<file path="src/rtl/ysyx_22040931_mem_arbiter.sv">
// ysyx_22040931_mem_arbiter
//   Shares the single memory port between instruction fetch (IF, read-only)
//   and load/store (MEM). One transaction is outstanding at a time. The block
//   builds the byte write mask and lane-aligned store data, and routes each
//   response back to the requester that issued it.
//
// Ports
//   clock, reset         : rising-edge clock, asynchronous active-high reset
//   if_req_*  / if_rsp_* : IF fetch request (valid/ready/addr) and response pulse
//   mem_req_* / mem_rsp_*: MEM load/store request and response pulse
//   bus_req_* / bus_*    : memory port request (8-byte aligned addr, mask, data)
//   bus_rsp_*            : memory port response
//   arb_err              : sticky watchdog error (0 unless the watchdog is built)
//
// Build option
//   YSYX_22040931_ARB_TIMEOUT_EN : enables the TIMEOUT_CYC watchdog on
//   outstanding transactions. When undefined the FSM waits indefinitely.
module ysyx_22040931_mem_arbiter #(
  parameter int unsigned ADDR_W       = 64,
  parameter int unsigned STARVE_LIMIT = 4,
  parameter int unsigned TIMEOUT_CYC  = 255
) (
  input  logic              clock,
  input  logic              reset,
  input  logic              if_req_valid,
  output logic              if_req_ready,
  input  logic [ADDR_W-1:0] if_req_addr,
  output logic              if_rsp_valid,
  output logic [31:0]       if_rsp_data,
  input  logic              mem_req_valid,
  output logic              mem_req_ready,
  input  logic [ADDR_W-1:0] mem_req_addr,
  input  logic              mem_req_wr,
  input  logic [1:0]        mem_req_size,
  input  logic [63:0]       mem_req_wdata,
  output logic              mem_rsp_valid,
  output logic [63:0]       mem_rsp_rdata,
  output logic              bus_req_valid,
  input  logic              bus_req_ready,
  output logic [ADDR_W-1:0] bus_addr,
  output logic              bus_wr,
  output logic [63:0]       bus_wdata,
  output logic [7:0]        bus_wmask,
  input  logic              bus_rsp_valid,
  input  logic [63:0]       bus_rsp_rdata,
  output logic              arb_err
);

  localparam int unsigned STARVE_W = $clog2(STARVE_LIMIT + 1);

  localparam logic [2:0] S_IDLE      = 3'd0;
  localparam logic [2:0] S_ISSUE_IF  = 3'd1;
  localparam logic [2:0] S_ISSUE_MEM = 3'd2;
  localparam logic [2:0] S_WAIT_IF   = 3'd3;
  localparam logic [2:0] S_WAIT_MEM  = 3'd4;

  logic [2:0]          state_q, state_d;
  logic [STARVE_W-1:0] starve_q, starve_d;
  logic                bus_req_valid_q, bus_req_valid_d;
  logic [ADDR_W-1:0]   bus_addr_q, bus_addr_d;
  logic                bus_wr_q, bus_wr_d;
  logic [63:0]         bus_wdata_q, bus_wdata_d;
  logic [7:0]          bus_wmask_q, bus_wmask_d;
  logic                addr2_q, addr2_d;
  logic                if_rsp_valid_q, if_rsp_valid_d;
  logic [31:0]         if_rsp_data_q, if_rsp_data_d;
  logic                mem_rsp_valid_q, mem_rsp_valid_d;
  logic [63:0]         mem_rsp_rdata_q, mem_rsp_rdata_d;

  logic                idle_c, starved_c, grant_if_c, grant_mem_c;
  logic [2:0]          mem_lane_c;
  logic [7:0]          mem_mask_c;
  logic [63:0]         mem_wdata_c;

`ifdef YSYX_22040931_ARB_TIMEOUT_EN
  localparam int unsigned TO_W = $clog2(TIMEOUT_CYC + 1);
  logic [TO_W-1:0] to_cnt_q, to_cnt_d;
  logic            arb_err_q, arb_err_d;
  logic            unused_c;
  assign unused_c = ^if_req_addr[1:0];
`else
  logic            unused_c;
  assign unused_c = ^{if_req_addr[1:0], 32'(TIMEOUT_CYC)};
`endif

  // Arbitration: MEM has priority unless IF has been passed over STARVE_LIMIT times.
  assign idle_c      = (state_q == S_IDLE) && !reset;
  assign starved_c   = (starve_q == STARVE_W'(STARVE_LIMIT));
  assign grant_if_c  = idle_c && if_req_valid && (!mem_req_valid || starved_c);
  assign grant_mem_c = idle_c && mem_req_valid && !grant_if_c;

  assign if_req_ready  = grant_if_c;
  assign mem_req_ready = grant_mem_c;

  // Byte-lane mask and store data aligned to the 8-byte bus word.
  always_comb begin
    mem_lane_c = mem_req_addr[2:0];
    mem_mask_c = 8'h00;
    if (mem_req_wr) begin
      case (mem_req_size)
        2'd0:    mem_mask_c = 8'h01 << mem_lane_c;
        2'd1:    mem_mask_c = 8'h03 << {mem_lane_c[2:1], 1'b0};
        2'd2:    mem_mask_c = mem_lane_c[2] ? 8'hF0 : 8'h0F;
        default: mem_mask_c = 8'hFF;
      endcase
    end
    mem_wdata_c = mem_req_wr ? (mem_req_wdata << {mem_lane_c, 3'b000}) : 64'h0;
  end

  // Next-state and output logic.
  always_comb begin
    state_d         = state_q;
    starve_d        = starve_q;
    bus_req_valid_d = bus_req_valid_q;
    bus_addr_d      = bus_addr_q;
    bus_wr_d        = bus_wr_q;
    bus_wdata_d     = bus_wdata_q;
    bus_wmask_d     = bus_wmask_q;
    addr2_d         = addr2_q;
    if_rsp_valid_d  = 1'b0;
    if_rsp_data_d   = 32'h0;
    mem_rsp_valid_d = 1'b0;
    mem_rsp_rdata_d = 64'h0;

    case (state_q)
      S_IDLE: begin
        if (grant_if_c) begin
          state_d         = S_ISSUE_IF;
          starve_d        = '0;
          bus_req_valid_d = 1'b1;
          bus_addr_d      = {if_req_addr[ADDR_W-1:3], 3'b000};
          bus_wr_d        = 1'b0;
          bus_wdata_d     = 64'h0;
          bus_wmask_d     = 8'h00;
          addr2_d         = if_req_addr[2];
        end else if (grant_mem_c) begin
          state_d         = S_ISSUE_MEM;
          if (if_req_valid && !starved_c) begin
            starve_d = starve_q + STARVE_W'(1);
          end
          bus_req_valid_d = 1'b1;
          bus_addr_d      = {mem_req_addr[ADDR_W-1:3], 3'b000};
          bus_wr_d        = mem_req_wr;
          bus_wdata_d     = mem_wdata_c;
          bus_wmask_d     = mem_mask_c;
          addr2_d         = mem_req_addr[2];
        end
      end
      S_ISSUE_IF, S_ISSUE_MEM: begin
        // Responses during issue are stray and dropped.
        if (bus_req_ready) begin
          bus_req_valid_d = 1'b0;
          state_d         = (state_q == S_ISSUE_IF) ? S_WAIT_IF : S_WAIT_MEM;
        end
      end
      S_WAIT_IF: begin
        if (bus_rsp_valid) begin
          state_d        = S_IDLE;
          if_rsp_valid_d = 1'b1;
          if_rsp_data_d  = addr2_q ? bus_rsp_rdata[63:32] : bus_rsp_rdata[31:0];
        end
      end
      S_WAIT_MEM: begin
        if (bus_rsp_valid) begin
          state_d         = S_IDLE;
          mem_rsp_valid_d = 1'b1;
          mem_rsp_rdata_d = bus_rsp_rdata;
        end
      end
      default: begin
        state_d         = S_IDLE;
        bus_req_valid_d = 1'b0;
      end
    endcase

`ifdef YSYX_22040931_ARB_TIMEOUT_EN
    // Watchdog: abort the outstanding transaction and answer the owner with 0.
    arb_err_d = arb_err_q;
    to_cnt_d  = '0;
    if (state_q != S_IDLE) begin
      if (to_cnt_q == TO_W'(TIMEOUT_CYC - 1)) begin
        state_d         = S_IDLE;
        bus_req_valid_d = 1'b0;
        arb_err_d       = 1'b1;
        if_rsp_data_d   = 32'h0;
        mem_rsp_rdata_d = 64'h0;
        if_rsp_valid_d  = (state_q == S_ISSUE_IF)  || (state_q == S_WAIT_IF);
        mem_rsp_valid_d = (state_q == S_ISSUE_MEM) || (state_q == S_WAIT_MEM);
      end else if (state_d != S_IDLE) begin
        to_cnt_d = to_cnt_q + TO_W'(1);
      end
    end
`endif
  end

  // State and output registers.
  always_ff @(posedge clock or posedge reset) begin
    if (reset) begin
      state_q         <= S_IDLE;
      starve_q        <= '0;
      bus_req_valid_q <= 1'b0;
      bus_addr_q      <= '0;
      bus_wr_q        <= 1'b0;
      bus_wdata_q     <= 64'h0;
      bus_wmask_q     <= 8'h00;
      addr2_q         <= 1'b0;
      if_rsp_valid_q  <= 1'b0;
      if_rsp_data_q   <= 32'h0;
      mem_rsp_valid_q <= 1'b0;
      mem_rsp_rdata_q <= 64'h0;
    end else begin
      state_q         <= state_d;
      starve_q        <= starve_d;
      bus_req_valid_q <= bus_req_valid_d;
      bus_addr_q      <= bus_addr_d;
      bus_wr_q        <= bus_wr_d;
      bus_wdata_q     <= bus_wdata_d;
      bus_wmask_q     <= bus_wmask_d;
      addr2_q         <= addr2_d;
      if_rsp_valid_q  <= if_rsp_valid_d;
      if_rsp_data_q   <= if_rsp_data_d;
      mem_rsp_valid_q <= mem_rsp_valid_d;
      mem_rsp_rdata_q <= mem_rsp_rdata_d;
    end
  end

`ifdef YSYX_22040931_ARB_TIMEOUT_EN
  // Watchdog counter and sticky error flag.
  always_ff @(posedge clock or posedge reset) begin
    if (reset) begin
      to_cnt_q  <= '0;
      arb_err_q <= 1'b0;
    end else begin
      to_cnt_q  <= to_cnt_d;
      arb_err_q <= arb_err_d;
    end
  end
  assign arb_err = arb_err_q;
`else
  assign arb_err = 1'b0;
`endif

  assign bus_req_valid = bus_req_valid_q;
  assign bus_addr      = bus_addr_q;
  assign bus_wr        = bus_wr_q;
  assign bus_wdata     = bus_wdata_q;
  assign bus_wmask     = bus_wmask_q;
  assign if_rsp_valid  = if_rsp_valid_q;
  assign if_rsp_data   = if_rsp_data_q;
  assign mem_rsp_valid = mem_rsp_valid_q;
  assign mem_rsp_rdata = mem_rsp_rdata_q;

endmodule

</file>
<file path="config.mk">
export PLATFORM = ihp-sg13g2
export DESIGN_NAME = ysyx_22040931_mem_arbiter
export DESIGN_NICKNAME = d
export VERILOG_FILES = /design/src/rtl/ysyx_22040931_mem_arbiter.sv
export SDC_FILE = /design/constraint.sdc
export NUM_CORES = 1
export LEC_CHECK = 0
export ABC_AREA = 1
export BUFFER_PORTS_ARGS = -buffer_cell sg13g2_buf_2
export CORE_ASPECT_RATIO = 1.4
export CORE_MARGIN = 20
export CORE_UTILIZATION = 45
export DETAILED_ROUTE_END_ITERATION = 10
export GPL_ROUTABILITY_DRIVEN = 0
export PLACE_DENSITY_LB_ADDON = 0.2
export REMOVE_ABC_BUFFERS = 1
export SLEW_MARGIN = 10
export SYNTH_ARGS = -nofsm -noshare
export SYNTH_HDL_FRONTEND = slang
export SYNTH_SLANG_ARGS = --single-unit
</file>
<file path="constraint.sdc">
create_clock -name clock -period 5.2 [get_ports clock]
set_input_delay 0.26 -clock clock [delete_from_list [all_inputs] [get_ports clock]]
set_output_delay 0.26 -clock clock [all_outputs]
set_load 0.02 [all_outputs]
</file>
==> summary.txt, run 1 <==
GRT
  • Total Routing Usage GR: 11.28%
  • Global routing Metal4 resource utilization: 0.2800%
  • Vias in the first global route: 11302
  • Total congestion overflow after global routing: 0
  • Pin count of the biggest net entering global routing: 9
  • First-pass GRT wire length: 82.43 mm
  • Metal3 global-route usage: 18.33%
  • Metal2 global-route usage: 27.48%
  • Most used routing layer: Metal2
  • Antenna violations before repair: 0

STA
  • Final setup viols: 0
  • Max Freq: 513.4 MHz
  • Slew Limit Headroom: 88.68%
  • Number of max-fanout violations in the final report: 0
  • Total Neg Setup Slack: 0 ps
  • Time the worst path needs with I/O delays and setup: 1948 ps
  • Max Transition Viols Final: 0
  • Share of the cycle needed by the critical path after routing: 37.46%
  • Post-route worst hold slack: 126.2 ps
  • Least-Margin Pin Slew: 283.9 ps
  • RSZ-0062 raised after global routing: false
  • Max Clock Skew: 10.60 ps
  • Count of final hold-check violations: 0

Route
  • Mean routed wirelength per cell: 29.82 um
  • Final Routed Wirelength: 57.05 mm
  • Routed Antenna Nets: 0
  • Number of design rule violations left after detail routing: 0
  • Detailed router's first-iteration violation count: 598
  • Via count of the routed design: 10973
  • Vias/cell: 5.736
  • Iteration count of the initial detailed-routing pass: 4

Logic synthesis
  • Post-synthesis sequential area ratio: 57.33%
  • Post-synthesis average cell area: 15.75 sq um
  • Dominant cell type by area after synthesis: sg13g2_dfrbpq_1
  • Synth top area cells: sg13g2_dfrbpq_1, sg13g2_nand2_1, sg13g2_nand3_1, sg13g2_a22oi_1, sg13g2_o21ai_1
  • Post-synth cell types: 23
  • Multiplexer share of the synthesized area: 0%
  • Proportion of netlist area held by the largest area contributor: 57.33%
  • Simple-gate share of the synthesized area: 25.77%
  • Synth Cell Area: 20510 sq um
  • Fraction of synthesized cell area in xor and xnor cells: 0%
  • Post-synthesis compound-gate area fraction: 10.62%
  • Mapped Cells: 1302
  • Post-synthesis sequential element count: 240
  • Dominant combinational cell family by area after synthesis: simple AND/OR/NAND/NOR gates
  • Yosys warning total: 1

Die
  • Die span in y: 292.6 um
  • Initial Utilization: 45.67%
  • Placement row count: 66
  • Die Footprint: 64500 sq um
  • Die Span X: 220.4 um
  • Floorplan Core Area: 44910 sq um
  • Number of ports placed on the die boundary: 504
  • Well tap count: 0

Hold path
  • Hold path startpoint: bus_rsp_rdata[52]
  • Sink of the worst hold path: mem_rsp_rdata[52]
  • Hold path cells: 2
  • Worst min-delay path category: in2reg

Final layout
  • Non-filler cells in the finished layout: 1913
  • Fraction of final layout cells with drive strength greater than 1: 28.44%
  • Final #Nets: 2178
  • Final design area excluding fillers: 27050 sq um
  • Antenna cells: 0
  • Growth of design area from synthesis to finish: 31.88%
  • Commonest non-fill, non-tap cell in the layout: sg13g2_buf_2
  • Leading cell types in the layout, fill and taps excluded: sg13g2_buf_2, sg13g2_nand2_1, sg13g2_dfrbpq_1

Critical path
  • Crit-path max cell delay: 220 ps
  • Startpoint of the worst-slack reg-to-reg timing path: state_q[0]
  • Arrival @ worst endpoint: 2120 ps
  • Worst path slowest cell: sg13g2_dfrbpq_1
  • Worst Setup SP: state_q[0]
  • Most common cell on crit path: sg13g2_buf_1
  • Worst-path maximum fanout: 8
  • Register-to-register setup slack: 3250 ps
  • Worst-path cell chain: nor2_2, nand3_1, a21oi_2, nand2_1, nor2_2, buf_1, buf_1, buf_1, buf_1, buf_1, nand3_1, nand2_1
  • Critical Path Source Type: flip-flop
  • Count of cells along the worst register-to-register path: 12
  • Endpoint kind of the worst setup timing path: flip-flop
  • Data required time at the worst endpoint: 5370 ps
  • End of the worst register-to-register path: bus_wdata[11]
  • Worst setup path category: reg2reg

Pwr
  • Post-layout power: 6522 uW
  • Power density cells: 241.1 nW/um^2
  • Worst-case vdd ir drop: 18.69 mV
  • Leakage: 1.287 uW

Place
  • Count of input and output buffers: 497
  • Cell count after placement: 1872
  • Placement Cell Area: 25390 sq um
  • Hpwl dp: 47.98 mm

Clock tree
  • Inserted Clock Buffers: 39
  • Clock slew at reported path FFs: 30 ps
  • Post-CTS Setup Bufs: 0
  • Resized Gates After CTS: 0
  • Num Clock Sinks: 240
  • Worst skew pair latency: 290 ps
  • Clock root buffer master: sg13g2_buf_8
  • Clock Tree Buf Depth: 3
  • TritonCTS clock tree: done
  • Count of hold-fix buffers inserted at cts: 0
  • Number of levels the H-tree was split into: 3

Outcome
  • Outcome: complete, no violations

Job
  • Max_cap viols: 0
-- synth_stat cells --
cell and n:
sg13g2_dfrbpq_1 240, sg13g2_o21ai_1 85, sg13g2_and2_1 9, sg13g2_nor2_1 24, sg13g2_buf_2 24, sg13g2_buf_8 6, sg13g2_a21oi_1 60, sg13g2_inv_2 1
sg13g2_inv_4 1, sg13g2_tielo 1, sg13g2_nor2b_1 67, sg13g2_nor3_1 7, sg13g2_buf_1 62, sg13g2_buf_4 3, sg13g2_a22oi_1 77, sg13g2_nand3_1 111
sg13g2_nand2_1 417, sg13g2_a21oi_2 1, sg13g2_a21o_1 1, sg13g2_inv_1 75, sg13g2_nand2b_1 14, sg13g2_and3_1 13, sg13g2_nor2_2 3
-- stage by stage --
stage / worst slack (ps) / utilization, %
2_1_floorplan: -1323 / -
3_3_place_gp: 3053 / 56.53
3_5_place_dp: 3024 / 56.53
4_1_cts: 3222 / 60.23
5_1_grt: 3028 / 60.23
6_report: 3252 / 60.23
-- flip-flops by register name, indices dropped and copies added (netlist names) --
name,count
bus_wmask,8
starve_q,3
bus_wdata,64
mem_rsp_rdata,64
bus_wr,1
mem_rsp_valid,1
bus_addr,61
bus_req_valid,1
state_q,3
if_rsp_data,32
if_rsp_valid,1
addr2_q,1
-- power by group --
group | internal [uW] | switching, uW
clock network | 1020 | 526
logic | 595 | 983
registers | 3220 | 179
-- logic make-up (layout without fill, tap and decap cells) --
logic type	after synthesis	after routing
AND/OR/NAND/NOR	665	665
flip-flops	240	240
AO/OA/AOI/OAI	224	224
buffers and inverters	172	780
other	1	4
-- worst max path at each step --
stage | endpoint | slack, ps | cells past startpoint
5_1_grt | bus_wdata[11] | 3030 | 12
3_5_place_dp | bus_wdata[11] | 3020 | 13
3_3_place_gp | bus_wdata[19] | 3050 | 13
6_report | bus_wdata[11] | 3250 | 12
2_1_floorplan | bus_wdata[44] | -1320 | 7
4_1_cts | bus_wdata[11] | 3220 | 12
-- critical path: cells and delay by family (launching register included) --
| kind | cells | cell delay, ps |
|---|---|---|
| buffers and inverters | 5 | 800 |
| and+or+nand+nor | 6 | 650 |
| DFF | 1 | 220 |
| AOI/OAI and AO/OA | 1 | 170 |
-- routing by layer --
metal	part of all wire [%]	up-vias	routed length (um)
Metal5	0.012	-	7
Metal4	3.1	5	1753
Metal3	47	240	26660
Metal2	50	5066	28630
Metal1	-	5662	-
-- area by class of cell --
cell class,count,area [sq um]
Fill cell,2435,17860
Sequential cell,240,11760
Timing Repair Buffer,662,5706
Multi-Input combinational cell,889,7466
Clock buffer,41,1664
Tie cell,4,29.03
Inverter,77,426.4
Power figures use the tool's default switching activity.
==> inputs of run 2 (changes only) <==
clock period = 1.9 ns   (was 5.2 ns; I/O delays follow)
==> summary.txt, run 2 (synthesized netlist as in run 1, its figures left out) <==
Outcome
  • Outcome: complete, no violations

Job
  • Max_cap viols: 0

Final layout
  • Antenna cells: 0
  • Final design area excluding fillers: 30330 sq um
  • Final #Nets: 2393
  • Growth of design area from synthesis to finish: 47.86%
  • FILL cells: 2110
  • Commonest non-fill, non-tap cell in the layout: sg13g2_buf_2
  • Leading cell types in the layout, fill and taps excluded: sg13g2_buf_2, sg13g2_nand2_1, sg13g2_dfrbpq_1
  • Fraction of final layout cells with drive strength greater than 1: 26.64%

STA
  • Post-route worst hold slack: 15.44 ps
  • RSZ-0062 raised after global routing: false
  • Final setup viols: 0
  • Max Transition Viols Final: 0
  • Slew Limit Headroom: 87.38%
  • Share of the cycle needed by the critical path after routing: 94.67%
  • Time the worst path needs with I/O delays and setup: 1799 ps
  • Least-Margin Pin Slew: 316.3 ps
  • Count of final hold-check violations: 0
  • Final Worst Setup Slack: 101.4 ps
  • Max Clock Skew: 7.272 ps
  • Max Freq: 556.0 MHz
  • Number of max-fanout violations in the final report: 0

Pwr
  • Power density cells: 629.1 nW/um^2
  • Leakage: 1.171 uW
  • Worst-case vdd ir drop: 11.45 mV

Clock tree
  • Num Clock Sinks: 240
  • Number of levels the H-tree was split into: 3
  • Clock slew at reported path FFs: 30 ps
  • Clock root buffer master: sg13g2_buf_8
  • Inserted Clock Buffers: 39
  • TritonCTS clock tree: done
  • Clock Tree Buf Depth: 3
  • Worst skew pair latency: 290 ps

Die
  • Initial Utilization: 45.67%
  • Die Footprint: 64500 sq um
  • Well tap count: 0
  • Die Span X: 220.4 um
  • Die span in y: 292.6 um
  • Placement row count: 66
  • Floorplan Core Area: 44910 sq um
  • Number of ports placed on the die boundary: 504

Route
  • Number of design rule violations left after detail routing: 0
  • Vias/cell: 5.905
  • Via count of the routed design: 12566
  • Mean routed wirelength per cell: 30.79 um
  • Detailed router's first-iteration violation count: 806
  • Iteration count of the initial detailed-routing pass: 5
  • Final Routed Wirelength: 65.52 mm
  • Routed Antenna Nets: 0

Place
  • Count of input and output buffers: 497
  • Placement-stage worst setup slack: 319.0 ps
  • Hpwl dp: 48.69 mm
  • Placement Cell Area: 25570 sq um

GRT
  • Antenna violations before repair: 0
  • Total congestion overflow after global routing: 0
  • Metal2 global-route usage: 32.60%
  • Global routing Metal4 resource utilization: 0.6760%
  • First-pass GRT wire length: 94.11 mm
  • Total Routing Usage GR: 12.88%
  • Pin count of the biggest net entering global routing: 9
  • Vias in the first global route: 12327
  • Metal3 global-route usage: 19.71%
  • Most used routing layer: Metal2

Hold path
  • Hold path cells: 3
  • Worst min-delay path category: in2reg
  • Sink of the worst hold path: bus_addr[55]
  • Hold path startpoint: if_req_addr[55]

Critical path
  • Critical Path Source Type: flip-flop
  • Arrival @ worst endpoint: 1970 ps
  • Startpoint of the worst-slack reg-to-reg timing path: state_q[0]
  • Worst-path cell chain: nor2_2, nand2_1, nor2b_1, o21ai_1, buf_4, buf_1, buf_1, a22oi_1, nand2_1, dlygate4sd3_1
  • Crit-path max cell delay: 410 ps
  • Register-to-register setup slack: 100 ps
  • Endpoint kind of the worst setup timing path: flip-flop
  • Critical path buffers and inverters: 4
  • End of the worst register-to-register path: bus_addr[32]
  • Worst setup path category: reg2reg
  • Count of cells along the worst register-to-register path: 10
  • Data required time at the worst endpoint: 2070 ps
  • Worst path slowest cell: sg13g2_dlygate4sd3_1
  • Top Family by Delay on Critical Path: buffers and inverters
  • Worst-path maximum fanout: 7
==> run 2: routing by layer <==
layer / wire, um / up-vias
Metal5: 17 / -
Metal4: 3685 / 6
Metal3: 28840 / 518
Metal2: 32970 / 5947
Metal1: - / 6095
==> run 2: worst max path at each step <==
stage | to | depth (start not counted) | startpoint
global route | bus_addr[9] | 10 | state_q[0]
detailed placement | bus_addr[16] | 11 | reset
floorplan | bus_wdata[44] | 7 | reset
global placement | bus_addr[24] | 7 | reset
CTS | bus_addr[40] | 10 | state_q[0]
finish | bus_addr[32] | 10 | state_q[0]
==> run 2: final cells by class <==
type / instances / area [sq um] / area share (%)
clock buffer: 41 / 1664 / 5.486
inverter: 77 / 426.4 / 1.406
multi-input combinational: 889 / 7475 / 24.65
sequential: 240 / 11760 / 38.77
tie: 4 / 29.03 / 0.09573
timing repair buffer: 877 / 8974 / 29.59
==> run 2: power breakdown <==
| group | switching, uW | total (uW) | internal [uW] |
|---|---|---|---|
| Combinational | 2960 | 5470 | 2510 |
| Sequential | 528 | 9340 | 8810 |
| Clock | 1480 | 4270 | 2790 |
==> run 2: metrics by stage <==
step                      setup TNS, ps  power (uW)  util [%]  cells
after floorplan                -1211520       11710         -   1210
after global placement                0       13670     56.92   1890
after detailed placement              0       13750     56.94   1891
after CTS                             0       18900     67.15   2111
after global routing                  0       19800     67.53   2128
final                                 0       19080     67.53   2128
==> run 2: repair_timing <==
item,CTS,global route
hold buffers,179,2
hold endpoints to repair,156,2
setup buffers,0,15
setup endpoints to repair,0,47
resized for setup,0,9
==> run 2: worst min-delay path, cell delays in order <==
cell	delay (ps)
sg13g2_buf_2	60
sg13g2_a22oi_1	60
sg13g2_nand2_1	40
==> inputs of run 3 (changes only) <==
CORE_UTILIZATION = 50   (was 45)
==> summary.txt, run 3 (synthesized netlist as in run 1, its figures left out) <==
Die
  • Number of ports placed on the die boundary: 504
  • Well tap count: 0
  • Placement row count: 62
  • Die Span X: 211.2 um
  • Die span in y: 279.6 um
  • Die Footprint: 59050 sq um
  • Floorplan Core Area: 40050 sq um
  • Initial Utilization: 51.21%

Route
  • Number of design rule violations left after detail routing: 0
  • Detailed router's first-iteration violation count: 1177
  • Iteration count of the initial detailed-routing pass: 5
  • Detailed-routing wirelength on Metal2: 35.84 mm
  • Final Routed Wirelength: 72.58 mm
  • Wire length on Metal4: 6.095 mm
  • Mean routed wirelength per cell: 34.09 um
  • Via count of the routed design: 13436
  • Routed wl Metal3: 30.55 mm
  • Vias/cell: 6.311
  • Routed Antenna Nets: 0
  • Highest Signal Layer: Metal5

Final layout
  • Commonest non-fill, non-tap cell in the layout: sg13g2_buf_2
  • Utilization after layout: 75.86%
  • Leading cell types in the layout, fill and taps excluded: sg13g2_buf_2, sg13g2_nand2_1, sg13g2_dfrbpq_1
  • Growth of design area from synthesis to finish: 48.12%
  • Antenna cells: 0
  • Fraction of final layout cells with drive strength greater than 1: 26.73%
  • Final #Nets: 2394
  • Non-filler cells in the finished layout: 2129

Clock tree
  • Clock Tree Buf Depth: 3
  • Clock slew at reported path FFs: 30 ps
  • Clock root buffer master: sg13g2_buf_8
  • Num Clock Sinks: 240
  • Worst skew pair latency: 290 ps
  • Number of levels the H-tree was split into: 3
  • Inserted Clock Buffers: 39
  • TritonCTS clock tree: done

Pwr
  • Post-layout power: 19440 uW
  • Power density cells: 639.9 nW/um^2
  • Leakage: 0.8998 uW
  • Worst-case vdd ir drop: 11.01 mV

STA
  • Total Neg Setup Slack: 0 ps
  • Number of max-fanout violations in the final report: 0
  • Time the worst path needs with I/O delays and setup: 1879 ps
  • Share of the cycle needed by the critical path after routing: 98.89%
  • Least-Margin Pin Slew: 359.3 ps
  • Max Clock Skew: 7.156 ps
  • Max Freq: 532.2 MHz
  • Final setup viols: 0
  • Count of final hold-check violations: 0
  • Post-route worst hold slack: 62.25 ps
  • Slew Limit Headroom: 85.67%
  • Max Transition Viols Final: 0

Critical path
  • Critical Path Source Type: flip-flop
  • Startpoint of the worst-slack reg-to-reg timing path: state_q[2]
  • Worst-path maximum fanout: 8
  • Arrival @ worst endpoint: 2050 ps
  • Register-to-register setup slack: 20 ps
  • Data required time at the worst endpoint: 2070 ps
  • Endpoint kind of the worst setup timing path: flip-flop
  • End of the worst register-to-register path: bus_addr[18]
  • Count of cells along the worst register-to-register path: 10
  • Worst setup path category: reg2reg

GRT
  • Antenna violations before repair: 0
  • Total Routing Usage GR: 15.41%
  • Total congestion overflow after global routing: 0
  • First-pass GRT wire length: 101.9 mm
  • Vias in the first global route: 12815
  • Pin count of the biggest net entering global routing: 9

Outcome
  • Outcome: complete, no violations

Hold path
  • Sink of the worst hold path: bus_addr[29]
  • Worst min-delay path category: in2reg
  • Hold path startpoint: if_req_addr[29]
  • Hold path cells: 3

Job
  • Max_cap viols: 0

Place
  • Hpwl dp: 48.52 mm
  • Cell count after placement: 1886
  • Count of input and output buffers: 497
==> run 3: worst max path at each step <==
stage	from	to	slack [ps]	cells past startpoint
3_3_place_gp	reset	bus_wdata[14]	270	10
6_report	state_q[2]	bus_addr[18]	20	10
4_1_cts	state_q[2]	bus_addr[63]	20	9
2_1_floorplan	reset	bus_wdata[44]	-4460	7
5_1_grt	state_q[0]	bus_addr[25]	-60	9
3_5_place_dp	reset	bus_wdata[30]	210	10
==> run 3: layout make-up <==
class	instances	area (sq um)
repair buffers	878	9034
fillers	1562	9667
tie cells	4	29.03
flip-flops and latches	240	11760
inverters	77	426.4
multi-input cells	889	7470
clock buffers	41	1664
==> run 3: power by group <==
part           switching [uW]  total, uW  internal [uW]
sequential                596       9410           8810
clock                    1510       4300           2790
combinational            3150       5730           2580
total                    5260      19400          14200
==> run 3: what timing repair did <==
item,4_1_cts,5_1_grt
hold buffers,183,1
endpoints found under the hold margin,157,1
resized for setup,0,19
setup buffers,0,18
endpoints found under the setup margin,0,52
==> run 3: stage by stage <==
step / worst slack [ps] / area, sq um
floorplan: -4458 / 19680
detailed placement: 207.0 / 25510
CTS: 18.47 / 30170
global placement: 273.4 / 25510
finish: 21.09 / 30380
global route: -56.54 / 30380
==> run 3: routing by layer <==
layer	track usage (%)	vias up
Metal5	0	-
Metal4	1.445	12
Metal3	22.80	822
Metal2	39.56	6505
Metal1	-	6097
==> run 3: critical path, cell delays in order (launching register included) <==
cell	delay, ps
sg13g2_dfrbpq_1	220
sg13g2_inv_1	110
sg13g2_nand3_1	150
sg13g2_buf_1	110
sg13g2_a21oi_2	80
sg13g2_buf_2	150
sg13g2_buf_1	160
sg13g2_buf_2	180
sg13g2_nand3_1	150
sg13g2_nand2_1	60
sg13g2_dlygate4sd3_1	380
